--- src/rtl/grf_wb_arbiter.sv ---
// Arbitrates the single GRF write port between the W stage (P) and the
// multiply/divide result queue (M), with a one-cycle pipeline stall to bound M starvation.
module grf_wb_arbiter #(
    parameter int DEPTH        = 2,
    parameter int STARVE_LIMIT = 4
) (
    input  logic        clk,
    input  logic        rst_n,
    input  logic        p_we,
    input  logic [4:0]  p_a3,
    input  logic [31:0] p_wd,
    input  logic [31:0] p_pc,
    input  logic        m_valid,
    output logic        m_ready,
    input  logic [4:0]  m_a3,
    input  logic [31:0] m_wd,
    input  logic [31:0] m_pc,
    output logic        stall_p,
    output logic        m_pending,
    output logic        grf_we,
    output logic [4:0]  grf_a3,
    output logic [31:0] grf_wd,
    output logic [31:0] grf_pc
);

    localparam int PTR_W  = (DEPTH > 1) ? $clog2(DEPTH) : 1;
    localparam int CNT_W  = PTR_W + 1;
    localparam int WAIT_W = $clog2(STARVE_LIMIT + 1);

    typedef enum logic {NORMAL, FORCE} state_t;

    state_t             state, state_nxt;
    logic [PTR_W-1:0]   wr_ptr, rd_ptr;
    logic [CNT_W-1:0]   count;
    logic [WAIT_W-1:0]  wait_cnt, wait_cnt_nxt;

    logic [4:0]         a3_mem [DEPTH];
    logic [31:0]        wd_mem [DEPTH];
    logic [31:0]        pc_mem [DEPTH];

    logic               full, hv, pv, push, pop, grant_p, grant_m;

    assign full      = (count == CNT_W'(DEPTH));
    assign hv        = (count != '0);
    assign pv        = p_we && (p_a3 != 5'd0);
    assign m_ready   = rst_n && !full;
    assign push      = m_valid && m_ready && (m_a3 != 5'd0);
    assign pop       = grant_m;
    assign stall_p   = (state == FORCE);
    assign m_pending = hv;

    always_comb begin
        state_nxt    = NORMAL;
        grant_p      = 1'b0;
        grant_m      = 1'b0;
        wait_cnt_nxt = wait_cnt;
        if (state == FORCE) begin
            grant_m = hv;
        end else begin
            grant_p = pv;
            grant_m = !pv && hv;
            if (hv && pv) begin
                if (wait_cnt == WAIT_W'(STARVE_LIMIT - 1))
                    state_nxt = FORCE;
                if (wait_cnt < WAIT_W'(STARVE_LIMIT))
                    wait_cnt_nxt = wait_cnt + 1'b1;
            end
        end
        // A pop or an empty queue means nobody is waiting any more.
        if (grant_m || !hv)
            wait_cnt_nxt = '0;
    end

    always_ff @(posedge clk or negedge rst_n) begin
        if (!rst_n) begin
            state    <= NORMAL;
            wait_cnt <= '0;
            wr_ptr   <= '0;
            rd_ptr   <= '0;
            count    <= '0;
        end else begin
            state    <= state_nxt;
            wait_cnt <= wait_cnt_nxt;
            if (push)
                wr_ptr <= wr_ptr + 1'b1;
            if (pop)
                rd_ptr <= rd_ptr + 1'b1;
            case ({push, pop})
                2'b10:   count <= count + 1'b1;
                2'b01:   count <= count - 1'b1;
                default: count <= count;
            endcase
        end
    end

    always_ff @(posedge clk) begin
        if (push) begin
            a3_mem[wr_ptr] <= m_a3;
            wd_mem[wr_ptr] <= m_wd;
            pc_mem[wr_ptr] <= m_pc;
        end
    end

    // Output stage: registered write port, fields hold when no grant.
    always_ff @(posedge clk or negedge rst_n) begin
        if (!rst_n) begin
            grf_we <= 1'b0;
            grf_a3 <= 5'd0;
            grf_wd <= 32'd0;
            grf_pc <= 32'd0;
        end else begin
            grf_we <= grant_p || grant_m;
            if (grant_p) begin
                grf_a3 <= p_a3;
                grf_wd <= p_wd;
                grf_pc <= p_pc;
            end else if (grant_m) begin
                grf_a3 <= a3_mem[rd_ptr];
                grf_wd <= wd_mem[rd_ptr];
                grf_pc <= pc_mem[rd_ptr];
            end
        end
    end

endmodule

--- config.mk ---
export PLATFORM = ihp-sg13g2
export DESIGN_NAME = grf_wb_arbiter
export DESIGN_NICKNAME = d
export VERILOG_FILES = /design/src/rtl/grf_wb_arbiter.sv
export SDC_FILE = /design/constraint.sdc
export NUM_CORES = 1
export LEC_CHECK = 0
export ABC_AREA = 1
export BUFFER_PORTS_ARGS = -buffer_cell sg13g2_buf_2
export CORE_MARGIN = 20
export CORE_UTILIZATION = 35
export CTS_CLUSTER_SIZE = 5
export DETAILED_ROUTE_END_ITERATION = 12
export PLACE_DENSITY = 0.56
export SYNTH_ARGS = -nofsm -noshare
export SYNTH_HDL_FRONTEND = slang
export SYNTH_SLANG_ARGS = --single-unit
--- constraint.sdc ---
create_clock -name clk -period 2.5 [get_ports clk]
set_input_delay 0.375 -clock clk [delete_from_list [all_inputs] [get_ports clk]]
set_output_delay 0.375 -clock clk [all_outputs]
set_load 0.1 [all_outputs]
--- ihp-sg13g2_excerpts/config.mk ---
# Excerpt of ihp-sg13g2/config.mk
# A value set with ?= is a default, which the design's own settings replace.
export DONT_USE_CELLS += \
sg13g2_lgcp_1 \
sg13g2_sighold \
sg13g2_slgcp_1 \
sg13g2_dfrbp_2
export IO_PLACER_V ?= Metal2
export IO_PLACER_H ?= Metal3
export CORE_MARGIN ?= 17.5
export PLACE_DENSITY ?= 0.65
export MIN_ROUTING_LAYER    ?= Metal2
export MAX_ROUTING_LAYER    ?= Metal5
--- ihp-sg13g2_excerpts/tech.lef ---
# Excerpt of ihp-sg13g2/lef/sg13g2_tech.lef
LAYER Metal2
  TYPE ROUTING ;
  DIRECTION VERTICAL ;
  PITCH 0.48 ;
  WIDTH 0.20 ;
END Metal2
LAYER Metal3
  TYPE ROUTING ;
  DIRECTION HORIZONTAL ;
  PITCH 0.42 ;
  WIDTH 0.20 ;
END Metal3
LAYER Metal4
  TYPE ROUTING ;
  DIRECTION VERTICAL ;
  PITCH 0.48 ;
  WIDTH 0.20 ;
END Metal4
LAYER Metal5
  TYPE ROUTING ;
  DIRECTION HORIZONTAL ;
  PITCH 0.42 ;
  WIDTH 0.20 ;
END Metal5
# Excerpt of ihp-sg13g2/lef/sg13g2_stdcell.lef
SITE CoreSite
  CLASS CORE ;
  SIZE 0.48 BY 3.78 ;
END CoreSite
--- ihp-sg13g2_excerpts/setRC.tcl ---
# Excerpt of ihp-sg13g2/setRC.tcl
# kohm/um and pF/um, for estimates until the routed wires are extracted.
set_layer_rc -layer Metal2 -resistance 2.53519E-03 -capacitance 1.69121E-04
set_layer_rc -layer Metal3 -resistance 1.54329E-03 -capacitance 1.82832E-04
set_layer_rc -layer Metal4 -resistance 6.31424E-04 -capacitance 1.66454E-04
set_layer_rc -layer Metal5 -resistance 6.84051E-04 -capacitance 8.57431E-05
set_wire_rc -signal -resistance 2.07259E-03 -capacitance 1.73072E-04
set_wire_rc -clock -resistance 2.48603E-03 -capacitance 1.44812E-04
--- ihp-sg13g2_excerpts/cells.lib ---
/* Parts of the Liberty data used for synthesis and timing (excerpt, values as in the source). It
   holds, for a selection of cell families, the type with the most instances after synthesis of run
   1. It also covers part of the worst setup path after synthesis of run 1. Delay tables are given
   for some arcs of that path, cut to the rows and columns near its slews and loads. The other
   tables are samples, cut to their first index points. Other cells, attributes and tables are
   omitted. */
/* ihp-sg13g2/lib/sg13g2_stdcell_typ_1p20V_25C.lib */
library (sg13g2_stdcell_typ_1p20V_25C) {
  delay_model : table_lookup;
  capacitive_load_unit (1,pf);
  leakage_power_unit : "1pW";
  time_unit : "1ns";
  voltage_unit : "1V";
  input_threshold_pct_fall : 50;
  input_threshold_pct_rise : 50;
  nom_temperature : 25;
  nom_voltage : 1.2;
  output_threshold_pct_fall : 50;
  output_threshold_pct_rise : 50;
  slew_lower_threshold_pct_fall : 20;
  slew_lower_threshold_pct_rise : 20;
  slew_upper_threshold_pct_fall : 80;
  slew_upper_threshold_pct_rise : 80;
  operating_conditions (sg13g2_stdcell_typ_1p20V_25C) {
    process : 1;
    temperature : 25;
    voltage : 1.2;
  }
  power_lut_template (POWER_7x7ds1) {
    variable_1 : input_transition_time;
    variable_2 : total_output_net_capacitance;
  }
  lu_table_template (TIMING_DELAY_7x7ds1) {
    variable_1 : input_net_transition;
    variable_2 : total_output_net_capacitance;
  }
  power_lut_template (passive_POWER_7x1ds1) {
    variable_1 : input_transition_time;
  }
  cell (sg13g2_a21oi_1) {
    area : 9.072;
    cell_leakage_power : 114.477;
    pin (Y) {
      direction : "output";
      function : "!((A1*A2)+B1)";
    }
    pin (A1) {
      direction : "input";
      capacitance : 0.00301392;
    }
    pin (A2) {
      direction : "input";
      capacitance : 0.00304949;
    }
    pin (B1) {
      direction : "input";
      capacitance : 0.00287829;
    }
  }
  cell (sg13g2_buf_2) {
    area : 9.072;
    pin (X) {
      direction : "output";
      function : "A";
      timing () {
        related_pin : "A";
        timing_sense : positive_unate;
        timing_type : combinational;
        cell_rise (TIMING_DELAY_7x7ds1) {
          index_1 ("0.0186, 0.0966, 0.174");
          index_2 ("0.001, 0.0468");
          values ( \
            "0.0560683, 0.126202", \
            "0.0935084, 0.164723", \
            "0.117733, 0.190429" \
          );
        }
      }
    }
    pin (A) {
      direction : "input";
      capacitance : 0.00261926;
    }
  }
  cell (sg13g2_dfrbpq_1) {
    area : 48.9888;
    cell_leakage_power : 510.516;
    pin (Q) {
      direction : "output";
      function : "IQ";
      timing () {
        related_pin : "CLK";
        timing_sense : non_unate;
        timing_type : rising_edge;
        cell_rise (TIMING_DELAY_7x7ds1) {
          index_1 ("0.0186, 0.0966");
          index_2 ("0.0648, 0.108");
          values ( \
            "0.336742, 0.456284", \
            "0.374646, 0.494267" \
          );
        }
      }
    }
    pin (CLK) {
      direction : "input";
      capacitance : 0.00276968;
      internal_power () {
        rise_power (passive_POWER_7x1ds1) {
          index_1 ("0.0186, 0.0966, 0.174");
          values ( \
            "0.0110468, 0.0106605, 0.0106869" \
          );
        }
      }
    }
    pin (D) {
      direction : "input";
      capacitance : 0.00141962;
    }
    pin (RESET_B) {
      direction : "input";
      capacitance : 0.00508666;
    }
    ff (IQ,IQN) {
      clear : "RESET_B'";
      clocked_on : "CLK";
      next_state : "D";
    }
  }
  cell (sg13g2_inv_1) {
    area : 5.4432;
    cell_leakage_power : 63.0032;
    pin (Y) {
      direction : "output";
      function : "!(A)";
      timing () {
        related_pin : "A";
        timing_sense : negative_unate;
        timing_type : combinational;
        cell_fall (TIMING_DELAY_7x7ds1) {
          index_1 ("0.0186, 0.0966");
          index_2 ("0.001, 0.0234");
          values ( \
            "0.0198838, 0.0721482", \
            "0.0396842, 0.11785" \
          );
        }
      }
    }
    pin (A) {
      direction : "input";
      capacitance : 0.00286745;
    }
  }
  cell (sg13g2_nand2_1) {
    area : 7.2576;
    cell_leakage_power : 81.2456;
    pin (Y) {
      direction : "output";
      function : "!(A*B)";
      timing () {
        related_pin : "B";
        timing_sense : negative_unate;
        timing_type : combinational;
        cell_rise (TIMING_DELAY_7x7ds1) {
          index_1 ("0.0186, 0.0966, 0.174");
          index_2 ("0.001, 0.0234");
          values ( \
            "0.0264791, 0.090237", \
            "0.0522366, 0.133473", \
            "0.0659379, 0.1681" \
          );
        }
      }
      internal_power () {
        related_pin : "B";
        rise_power (POWER_7x7ds1) {
          index_1 ("0.0186, 0.0966, 0.174");
          index_2 ("0.001, 0.0234");
          values ( \
            "0.00191815, 0.00206323", \
            "0.00176814, 0.00192937", \
            "0.00188254, 0.00186873" \
          );
        }
      }
    }
    pin (A) {
      direction : "input";
      capacitance : 0.00288593;
    }
    pin (B) {
      direction : "input";
      capacitance : 0.00297812;
    }
  }
  cell (sg13g2_nor2_1) {
    area : 7.2576;
    pin (Y) {
      direction : "output";
      function : "!(A+B)";
      timing () {
        related_pin : "B";
        timing_sense : negative_unate;
        timing_type : combinational;
        cell_rise (TIMING_DELAY_7x7ds1) {
          index_1 ("0.0186, 0.0966");
          index_2 ("0.001, 0.0234");
          values ( \
            "0.0354437, 0.167884", \
            "0.0583183, 0.203188" \
          );
        }
      }
    }
    pin (A) {
      direction : "input";
      capacitance : 0.00304068;
    }
    pin (B) {
      direction : "input";
      capacitance : 0.00291906;
    }
  }
  cell (sg13g2_o21ai_1) {
    area : 9.072;
    cell_leakage_power : 126.64;
    pin (Y) {
      direction : "output";
      function : "!((A1+A2)*B1)";
    }
    pin (A1) {
      direction : "input";
      capacitance : 0.00337155;
    }
    pin (A2) {
      direction : "input";
      capacitance : 0.0033406;
    }
    pin (B1) {
      direction : "input";
      capacitance : 0.00320963;
    }
  }
}
* Cells and area after synthesis of run 1, for the excerpt's cell types
** Instances and area
- nand2_1 :: count 277, total area 2010.4 sq um
- dfrbpq_1 :: count 216, total area 10581.6 sq um
- o21ai_1 :: count 149, total area 1351.7 sq um
- inv_1 :: count 76, total area 413.7 sq um
- a21oi_1 :: count 37, total area 335.7 sq um
- buf_2 :: count 12, total area 108.9 sq um
- nor2_1 :: count 12, total area 87.1 sq um
- other types (17) :: count 250, total area 2854.8 sq um
- all cells :: count 1029, total area 17743.7 sq um

* Cell delays on the worst setup path before layout of run 1
No wires, ideal clock.
** Start of the path
- Path kind :: reg2reg
- Clock arrival at the launching flip-flop :: 0.0000 ns
** Arcs
- dfrbpq_1 :: arc CLK to Q, transitions rise to rise, input transition 0.0000 ns, fanout 2, load 0.1023 pF, cell delay 0.4314 ns, output arrival 0.4314 ns
- nand2b_1 :: arc A_N to Y, transitions rise to rise, input transition 0.4193 ns, fanout 1, load 0.0029 pF, cell delay 0.1537 ns, output arrival 0.5851 ns
- inv_1 :: arc A to Y, transitions rise to fall, input transition 0.0393 ns, fanout 2, load 0.0085 pF, cell delay 0.0450 ns, output arrival 0.6301 ns
- nand2_2 :: arc B to Y, transitions fall to rise, input transition 0.0359 ns, fanout 5, load 0.0245 pF, cell delay 0.0658 ns, output arrival 0.6959 ns
- inv_4 :: arc A to Y, transitions rise to fall, input transition 0.0675 ns, fanout 10, load 0.0242 pF, cell delay 0.0448 ns, output arrival 0.7407 ns
- nor2_1 :: arc B to Y, transitions fall to rise, input transition 0.0326 ns, fanout 1, load 0.0027 pF, cell delay 0.0495 ns, output arrival 0.7902 ns
- buf_2 :: arc A to X, transitions rise to rise, input transition 0.0774 ns, fanout 5, load 0.0194 pF, cell delay 0.1127 ns, output arrival 0.9030 ns
- buf_8 :: arc A to X, transitions rise to rise, input transition 0.0525 ns, fanout 10, load 0.0437 pF, cell delay 0.0891 ns, output arrival 0.9921 ns
- buf_8 :: arc A to X, transitions rise to rise, input transition 0.0364 ns, fanout 10, load 0.0293 pF, cell delay 0.0756 ns, output arrival 1.0677 ns
- nand2_1 :: arc A to Y, transitions rise to fall, input transition 0.0288 ns, fanout 1, load 0.0029 pF, cell delay 0.0411 ns, output arrival 1.1088 ns
- nand2_1 :: arc B to Y, transitions fall to rise, input transition 0.0770 ns, fanout 1, load 0.0014 pF, cell delay 0.0472 ns, output arrival 1.1560 ns
** End of the path
- Data arrival time :: 1.1560 ns
- Data required time :: 2.3806 ns
- Path slack :: 1.2246 ns

==> impl_metrics.toml, run 1 <==
[sta]
timing.hold.ws_ns = 0.260
timing.slew.headroom_pct = 89.7
setup-tns-final_ns = 0
post-route-min-period_ns = 1.53
fmax_ghz = 0.654
fin_skew_ns = 0.00579
drv_fanout = 0
drv_slew = 0
setup_viol_count_final = 0
fin_crit_sh_pct = 61.2
worst_slew_pin_slew_ns = 0.259
rsz0062_at_grt = "no"
hold_violations = 0
setup_ws_ns = 0.970

[critical_path]
worst-setup-path-type = "flop to flop"
critPathSlowestCell = "dfrbpq_1"
crit_arrival_ns = 1.70
worstPathCellList = "inv_2 -> nand2_1 -> nand3_1 -> nor2_2 -> nand2_2 -> buf_2 -> buf_1 -> buf_1 -> o21ai_1"
crit_top_cell = "buf_1"
path_max_fanout = 8
startpoint_type = "flop"
end_kind = "flop"
rrSetupSlack_ns = 0.97
cpPeakStageDelay_ns = 0.22
crit_required_ns = 2.67

[detailed_routing]
routedWlPerCell_um = 25.0
drt_wl_total_mm = 37.2
ant_nets = 0
vias_per_cell = 5.18
vias = 7722
drt-initial-drc-count = 225
first_pass_iters = 4
drc_errors = 0

[finish]
finalNetCount = 1628
antenna_cells = 0
final_layout_size_suffix_gt1_share_pct = 19.5
fin_util_pct = 47.0
area_delta_synth_final_pct = 30.3
finalInstanceArea_um2 = 23100

[grt]
grt_use_metal4_pct = 0
grt_first_pass_wirelength_mm = 56.5
metal2_usage_pct = 15.5
top_usage_layer = "Metal2"
grt_antenna_before_repair = 0
grt_overflow = 0
grt_use_total_pct = 6.89
grt_use_metal3_pct = 12.3
grt_pass1_vias = 8623
grt_max_degree = 9

[floorplan]
core_um2 = 49300
dieArea_um2 = 70300
start_util_pct = 36.0
die_y_um = 265
rows = 58
taps = 0
dieWidth_um = 265
io_pins = 215

[flow_run]
max_cap_viol_count = 0

[synthesis]
ys_ff_latch = 216
synth_compound_area_share_pct = 11.3
ys_types = 24
synth_area_leaders = "dfrbpq_1 60%, nand2_1 11%, o21ai_1 7.6%"
synth_area_um2 = 17700
synthSimpleGateAreaFrac_pct = 18.5
yosysTopAreaCell = "dfrbpq_1"
yosys_warnings = 1
synth_cells = 1029
avgSynthCellArea_um2 = 17.2
synth_comb_area_leader = "simple AND/OR/NAND/NOR gates"
yosysTopAreaCellShare_pct = 59.6
synth_xor_area_share_pct = 0.409
seq_area_frac_synth_pct = 59.6
muxShareOfSynthArea_pct = 2.97

[power_and_ir_drop]
p_int_mw = 11.5
leakagePower_nw = 1770
ir_drop_uv = 21800
p_switching_mw = 4.90
clkPwrFrac_pct = 26.2
p_per_area_nw_per_um2 = 707
p_sw_share_pct = 29.9
combPwrFrac_pct = 28.2
seqPwrFrac_pct = 45.6

[place]
place_area_um2 = 20700
io_buffers = 214
gp_congestion = 0.546
pre_cts_ws_ns = 0.643
dp_hpwl_mm = 29.8

[clocking]
postCtsHoldBufs = 0
cts_setup_buffers = 0
clkTransAtPathRegs_ns = 0.02
clockBufferDepth = 3
cts_max_level = 3
cts-root-buf = "buf_8"
numClockSinks = 216
cts_resized = 0
clk_latency_ns = 0.31
cts_inserted_buffers = 53
tritoncts = "done"

[run_status]
status = "finished, final reports clean"

[hold_path]
hold_class = "input port to flop"
[placed cells by master, fill, tap and decap left out, drive strengths merged]
cell type,synthesis,layout
nor3,3,3
nand2,280,280
nand2b,48,48
mux2,29,29
inv,79,80
xor2,1,1
a21oi,37,37
nor2,13,13
nor2b,33,33
o21ai,149,149
dfrbpq,216,216
and2,1,1
tiehi,1,138
a22oi,29,29
buf,65,388
xnor2,4,4
nand3,41,41
[metrics by stage]
stage	instances	power [mW]
after global placement	1431	12.1
after global routing	1490	17.1
after detailed placement	1431	12.2
final	1490	16.4
after CTS	1490	16.5
after floorplan	1166	11.0
[worst paths after layout]
path / cells past startpoint / endpoint / start
setup / recovery: 9 / pc_mem[0][18] / count[0]
hold / removal: 3 / pc_mem[1][23] / m_pc[23]
setup reg to reg: 9 / pc_mem[0][18] / count[0]
hold reg to reg: 2 / pc_mem[1][8] / pc_mem[1][8]
max in group asynchronous: 4 / grf_wd[21] / rst_n
min in group asynchronous: 1 / grf_pc[30] / rst_n
[cells in the mapped netlist, drive strengths merged]
library cell	count
a21oi	37
dfrbpq	216
buf	65
nand2	280
mux2	29
xor2	1
inv	79
nor2b	33
tiehi	1
nand3	41
nand2b	48
xnor2	4
nor3	3
nor2	13
and2	1
a22oi	29
o21ai	149
[power groups by stage]
stage | logic, mW | clock network (mW) | registers [mW]
3_5_place_dp | 4.66 | 0 | 7.49
2_1_floorplan | 2.06 | 0 | 8.99
3_3_place_gp | 4.62 | 0 | 7.49
4_1_cts | 4.67 | 4.35 | 7.47
6_report | 4.61 | 4.29 | 7.46
5_1_grt | 5.01 | 4.48 | 7.59
[worst max-delay path, delay by kind of cell (launching register included)]
kind,cells,cell delay (ns)
compound gates,1,0.13
buf+inv,4,0.57
flops,1,0.22
simple gates,4,0.48
[cell families after synthesis]
| logic type | count (synthesis) |
|---|---|
| other | 1 |
| AND/OR/NAND/NOR | 419 |
| XOR/XNOR | 5 |
| AO/OA/AOI/OAI | 215 |
| multiplexers | 29 |
| flip-flops | 216 |
| buffers and inverters | 144 |
[per-layer routing]
layer	vias up	wire length, um
Metal1	4288	-
Metal2	3400	18900
Metal3	34	18200
Metal4	0	140
Metal5	-	0
[layout make-up]
| cell class | instances | area [um^2] |
|---|---|---|
| fillers | 2999 | 26100 |
| flip-flops and latches | 216 | 10600 |
| multi-input cells | 668 | 5890 |
| repair buffers | 330 | 2800 |
| clock buffers | 58 | 2410 |
| tie cells | 138 | 1000 |
| inverters | 79 | 439 |
| clock inverters | 1 | 5.44 |
[sequential cells by signal, summed over array words and instances, names as in the netlist]
| signal | cells |
|---|---|
| wd_mem | 64 |
| stall_p | 1 |
| wr_ptr | 1 |
| grf_wd | 32 |
| grf_we | 1 |
| rd_ptr | 1 |
| pc_mem | 64 |
| a3_mem | 10 |
| wait_cnt | 3 |
| count | 2 |
| grf_a3 | 5 |
| grf_pc | 32 |
Note: power is estimated with default switching activity, not from simulation.
==> inputs of run 2 (changes only) <==
==> constraint.sdc (replaced) <==
create_clock -name clk -period 1.6 [get_ports clk]
set_input_delay 0.24 -clock clk [delete_from_list [all_inputs] [get_ports clk]]
set_output_delay 0.24 -clock clk [all_outputs]
set_load 0.1 [all_outputs]
==> run 2 against run 1 <==
Non-clock buffer count grew 8; utilization rose by 0.61 points; sequential cell count is the same; hold slack worse by 0.13 ns; largest cell class unchanged; sequential share of layout area fell by 0.58 points; global-route usage grew 0.16 points.
==> impl_metrics.toml, run 2 (synthesized netlist as in run 1, its figures left out) <==
[run_status]
status = "finished, final reports clean"

[floorplan]
dieArea_um2 = 70300
rows = 58
core_um2 = 49300
io_pins = 215
dieWidth_um = 265
die_y_um = 265
taps = 0
start_util_pct = 36.0

[clocking]
clkTransAtPathRegs_ns = 0.02
numClockSinks = 216
clk_latency_ns = 0.31
cts_max_level = 3
postCtsHoldBufs = 0
cts_resized = 0
tritoncts = "done"
cts_setup_buffers = 0
cts-root-buf = "buf_8"
cts_inserted_buffers = 53
clockBufferDepth = 3

[power_and_ir_drop]
p_per_area_nw_per_um2 = 1100
leakagePower_nw = 1760
ir_drop_uv = 23300

[sta]
setup-tns-final_ns = 0
fin_skew_ns = 0.0109
worst_slew_pin_slew_ns = 0.251
hold_violations = 0
rsz0062_at_grt = "no"
post-route-min-period_ns = 1.32
fin_crit_sh_pct = 82.4
setup_viol_count_final = 0
timing.hold.ws_ns = 0.127
drv_fanout = 0
drv_slew = 0
timing.slew.headroom_pct = 90.0
fmax_ghz = 0.758

[detailed_routing]
drt_wl_total_mm = 38.0
vias = 7746
drc_errors = 0
ant_nets = 0
routedWlPerCell_um = 25.4
first_pass_iters = 4
vias_per_cell = 5.17
drt-initial-drc-count = 295

[hold_path]
hold_class = "input port to flop"

[critical_path]
critPathSlowestCell = "dfrbpq_1"
worstPathCellList = "inv_2 -> nand2_1 -> nand3_1 -> nor2_2 -> nand2_2 -> buf_4 -> buf_2 -> o21ai_1"
critPathTopFamily = "simple AND/OR/NAND/NOR gates"
cpPeakStageDelay_ns = 0.22
crit_required_ns = 1.77
path_max_fanout = 8
path_buf_inv = 3
end_kind = "flop"
rrSetupSlack_ns = 0.28
crit_arrival_ns = 1.49
worst-setup-path-type = "flop to flop"
startpoint_type = "flop"

[finish]
reg.largest.list = "pc_mem x64, wd_mem x64"
mostFrequentLayoutCell = "nand2_1"
fill_cells = 2931
finalNetCount = 1636
finalInstanceArea_um2 = 23400
area_delta_synth_final_pct = 32.0
final_cell_mix = "277 x nand2_1, 239 x buf_2, 216 x dfrbpq_1, 149 x o21ai_1, 138 x tiehi"
final_layout_size_suffix_gt1_share_pct = 21.2
multiInputGateArea_um2 = 5890
seqCellArea_um2 = 10600
antenna_cells = 0

[place]
place_area_um2 = 21000
gp_congestion = 0.539
dp_hpwl_mm = 30.1
io_buffers = 214

[grt]
grt_antenna_before_repair = 0
grt_max_degree = 9
grt_use_total_pct = 7.05
grt_first_pass_wirelength_mm = 57.7
grt_overflow = 0
grt_pass1_vias = 8580

[flow_run]
max_cap_viol_count = 0
run 2: cell types whose count changed in the layout (fill, tap and decap cells not counted), sizes merged:
cell and change:
buf +8
run 2: metrics by stage:
stage / cells / power, mW / worst slack (ns) / util [%]
after global placement: 1439 / 19.1 / 0.109 / 42.7
after global routing: 1498 / 26.9 / 0.106 / 47.6
after floorplan: 1166 / 17.3 / 0.325 / -
after CTS: 1498 / 26.0 / 0.241 / 47.6
after detailed placement: 1439 / 19.2 / 0.112 / 42.7
final: 1498 / 25.8 / 0.281 / 47.6
run 2: metal layers:
| metal | GRT usage, % | routed length, um | up-vias |
|---|---|---|---|
| Metal1 | - | - | 4304 |
| Metal4 | 0 | 195 | 0 |
| Metal5 | 0 | 0 | - |
| Metal2 | 15.9 | 19400 | 3412 |
| Metal3 | 12.6 | 18500 | 30 |
run 2: where the power goes:
part	internal [mW]	total (mW)	switching, mW
Combinational	2.46	7.41	4.95
Sequential	10.8	11.7	0.822
Clock	4.78	6.72	1.94
run 2: worst reg2reg max path, delay by kind of cell (launching register included):
family	cells	stage delay, ns
DFF	1	0.22
buffers and inverters	3	0.33
and+or+nand+nor	4	0.53
AOI/OAI and AO/OA	1	0.11
run 2: path summary, 6_finish.rpt:
| kind | startpoint | to | cells after the start |
|---|---|---|---|
| setup / recovery | count[0] | wd_mem[0][31] | 8 |
| hold / removal | m_pc[25] | pc_mem[0][25] | 3 |
| setup reg to reg | count[0] | wd_mem[0][31] | 8 |
| min in group asynchronous | rst_n | grf_pc[21] | 2 |
| max in group asynchronous | rst_n | grf_wd[29] | 4 |
| hold reg to reg | wd_mem[0][11] | wd_mem[0][11] | 2 |
run 2: cell type report:
type	instances	area share, %
repair buffers	338	13.2
tie cells	138	4.27
inverters	79	1.87
multi-input cells	668	25.1
clock inverters	1	0.0232
clock buffers	58	10.3
flip-flops and latches	216	45.2
==> inputs of run 3 (changes only) <==
--- a/config.mk
+++ b/config.mk
@@ -5,13 +5,13 @@
 export SDC_FILE = /design/constraint.sdc
 export NUM_CORES = 1
 export LEC_CHECK = 0
-export ABC_AREA = 1
+export ABC_AREA = 0
 export BUFFER_PORTS_ARGS = -buffer_cell sg13g2_buf_2
 export CORE_MARGIN = 20
 export CORE_UTILIZATION = 35
 export CTS_CLUSTER_SIZE = 5
 export DETAILED_ROUTE_END_ITERATION = 12
-export PLACE_DENSITY = 0.56
+export PLACE_DENSITY = 0.58
 export SYNTH_ARGS = -nofsm -noshare
 export SYNTH_HDL_FRONTEND = slang
 export SYNTH_SLANG_ARGS = --single-unit
==> constraint.sdc (replaced) <==
create_clock -name clk -period 1.2 [get_ports clk]
set_input_delay 0.18 -clock clk [delete_from_list [all_inputs] [get_ports clk]]
set_output_delay 0.18 -clock clk [all_outputs]
set_load 0.1 [all_outputs]
==> run 3 against run 2 <==
Maximum frequency grew 13%; total power increased by 23%; utilization up 2.6 points; combinational power is 8.0% higher; sequential share of layout area shrank 3.2 points; synthesized area increased by 0.71%; cell count is 5.1% lower; critical path type unchanged; clock skew shrank 0.0061 ns; via count down 4.8%; wire length shrank 0.73%; first-iteration DRC count shrank 15%.
==> impl_metrics.toml, run 3 <==
[synthesis]
yosysTopAreaCellShare_pct = 59.2
muxShareOfSynthArea_pct = 14.1
synth_compound_area_share_pct = 10.7
synth_cells = 873
synth_most_common_cell = "dfrbpq_1"
synthSimpleGateAreaFrac_pct = 10.6
synth_comb_area_leader = "multiplexers"
yosysTopAreaCell = "dfrbpq_1"
avgSynthCellArea_um2 = 20.5
seq_area_frac_synth_pct = 59.2
ys_types = 27
synth_area_um2 = 17900
synth_common_cells = "216 x dfrbpq_1, 140 x a21oi_1, 138 x nand2_1"
ys.flop_type = "dfrbpq_1"
ys_ff_latch = 216
yosys_warnings = 1
synth_xor_area_share_pct = 0.325
synth_area_leaders = "dfrbpq_1 59%, mux2_1 13%, a21oi_1 7.1%"

[run_status]
status = "finished, final reports clean"

[clocking]
cts-root-buf = "buf_8"
clkTransAtPathRegs_ns = 0.02
tritoncts = "done"
cts_inserted_buffers = 53
cts_max_level = 3
clk_latency_ns = 0.31
numClockSinks = 216
clockBufferDepth = 3

[floorplan]
rows = 59
io_pins = 215
die_y_um = 266
start_util_pct = 35.5
taps = 0
core_um2 = 50300
dieArea_um2 = 70700
dieWidth_um = 266

[detailed_routing]
ant_nets = 0
drc_errors = 0
first_pass_iters = 4
drt_wl_total_mm = 37.7
vias_per_cell = 5.19
vias = 7375
routedWlPerCell_um = 26.6
drt-initial-drc-count = 251

[critical_path]
end_kind = "flop"
crit_required_ns = 1.39
startpoint_type = "flop"
worstPathCellList = "nand2b_2 -> and2_2 -> and3_1 -> nor2b_2 -> buf_8 -> buf_1 -> mux2_2"
critPathSlowestCell = "dfrbpq_2"
worst-setup-path-type = "flop to flop"
cpPeakStageDelay_ns = 0.18
crit_arrival_ns = 1.37
path_max_fanout = 6

[finish]
fin_util_pct = 50.2
antenna_cells = 0
final_cell_mix = "237 x buf_2, 215 x dfrbpq_1, 140 x a21oi_1, 138 x nand2_1, 138 x tiehi"
area_delta_synth_final_pct = 41.2
reg.largest.list = "pc_mem x64, wd_mem x64"
finalNetCount = 1555
final_layout_size_suffix_gt1_share_pct = 26.0
mostFrequentLayoutCell = "buf_2"

[grt]
grt_pass1_vias = 7996
grt_first_pass_wirelength_mm = 56.1
grt_use_total_pct = 6.89
grt_max_degree = 9
grt_antenna_before_repair = 0
grt_overflow = 0

[sta]
timing.hold.ws_ns = 0.0316
fmax_ghz = 0.853
drv_fanout = 0
setup_viol_count_final = 0
post-route-min-period_ns = 1.17
setup_ws_ns = 0.0283
fin_skew_ns = 0.00483
hold_violations = 0
timing.slew.headroom_pct = 87.6
rsz0062_at_grt = "yes"
fin_crit_sh_pct = 97.6
drv_slew = 0
worst_slew_pin_slew_ns = 0.312

[power_and_ir_drop]
ir_drop_uv = 16500
p_per_area_nw_per_um2 = 1260
leakagePower_nw = 1780

[place]
dp_hpwl_mm = 29.0
gp_congestion = 0.532
pre_cts_ws_ns = -0.0637
io_buffers = 214

[flow_run]
max_cap_viol_count = 0

[hold_path]
hold_class = "input port to flop"
[run 3: metal layers]
layer   vias to the layer above  GRT usage [%]  routed length (um)
Metal2                     3215           16.8               20800
Metal1                     4127              -                   -
Metal3                       33           11.3               16800
Metal4                        0              0                 142
Metal5                        -              0                   0
[run 3: path summary, 6_finish.rpt]
path                              from       endpoint  slack, ns  depth (start not counted)
min in group asynchronous        rst_n      grf_wd[7]       0.35                          3
max reg2reg                   count[0]  pc_mem[0][31]       0.03                          7
max in group asynchronous        rst_n      grf_a3[4]       0.39                          4
min reg2reg                wait_cnt[2]        stall_p       0.28                          1
max                           count[0]  pc_mem[0][31]       0.03                          7
min                           p_wd[10]     grf_wd[10]       0.03                          3
[run 3: cells by family (layout without fill, tap and decap cells)]
group | count (synthesis) | count (layout)
and+or+nand+nor | 235 | 235
muxes | 138 | 138
AOI/OAI and AO/OA | 211 | 211
buffers and inverters | 68 | 479
other | 1 | 138
DFF | 216 | 216
xor gates and xnor gates | 4 | 4
[run 3: critical path, delay by kind of cell (launching register included)]
kind,cells,cell delay [ns]
mux,1,0.17
simple gates,4,0.48
flops,1,0.18
buf+inv,2,0.22
[run 3: through the flow]
step	setup TNS [ns]	area, um^2	instances	power (mW)
4_1_cts	0	24700	1391	31.8
5_1_grt	-1.94	25200	1421	33.0
3_3_place_gp	-2.06	21800	1296	22.5
3_5_place_dp	-1.64	21800	1298	22.6
6_report	0	25200	1421	31.7
2_1_floorplan	-20.00	18900	1010	20.4
[run 3: layout make-up]
| class | instances | area [um^2] |
|---|---|---|
| Clock buffer | 62 | 2440 |
| Clock inverter | 1 | 5.44 |
| Fill cell | 2809 | 25100 |
| Inverter | 4 | 23.6 |
| Multi-Input combinational cell | 588 | 6400 |
| Sequential cell | 216 | 10600 |
| Tie cell | 138 | 1000 |
| Timing Repair Buffer | 412 | 4780 |
[run 3: what timing repair did]
item	4_1_cts	5_1_grt
endpoints found under the setup margin	7	73
pin swaps	0	1
setup buffers	3	9
gates resized for setup	5	14
endpoints found under the hold margin	28	21
hold buffers	28	21
[run 3: where the power goes]
part	internal, mW	switching [mW]	total, mW
Clock	6.41	2.59	9.01
Combinational	3.59	4.42	8.00
Sequential	13.7	0.994	14.7
Total	23.7	8.00	31.7
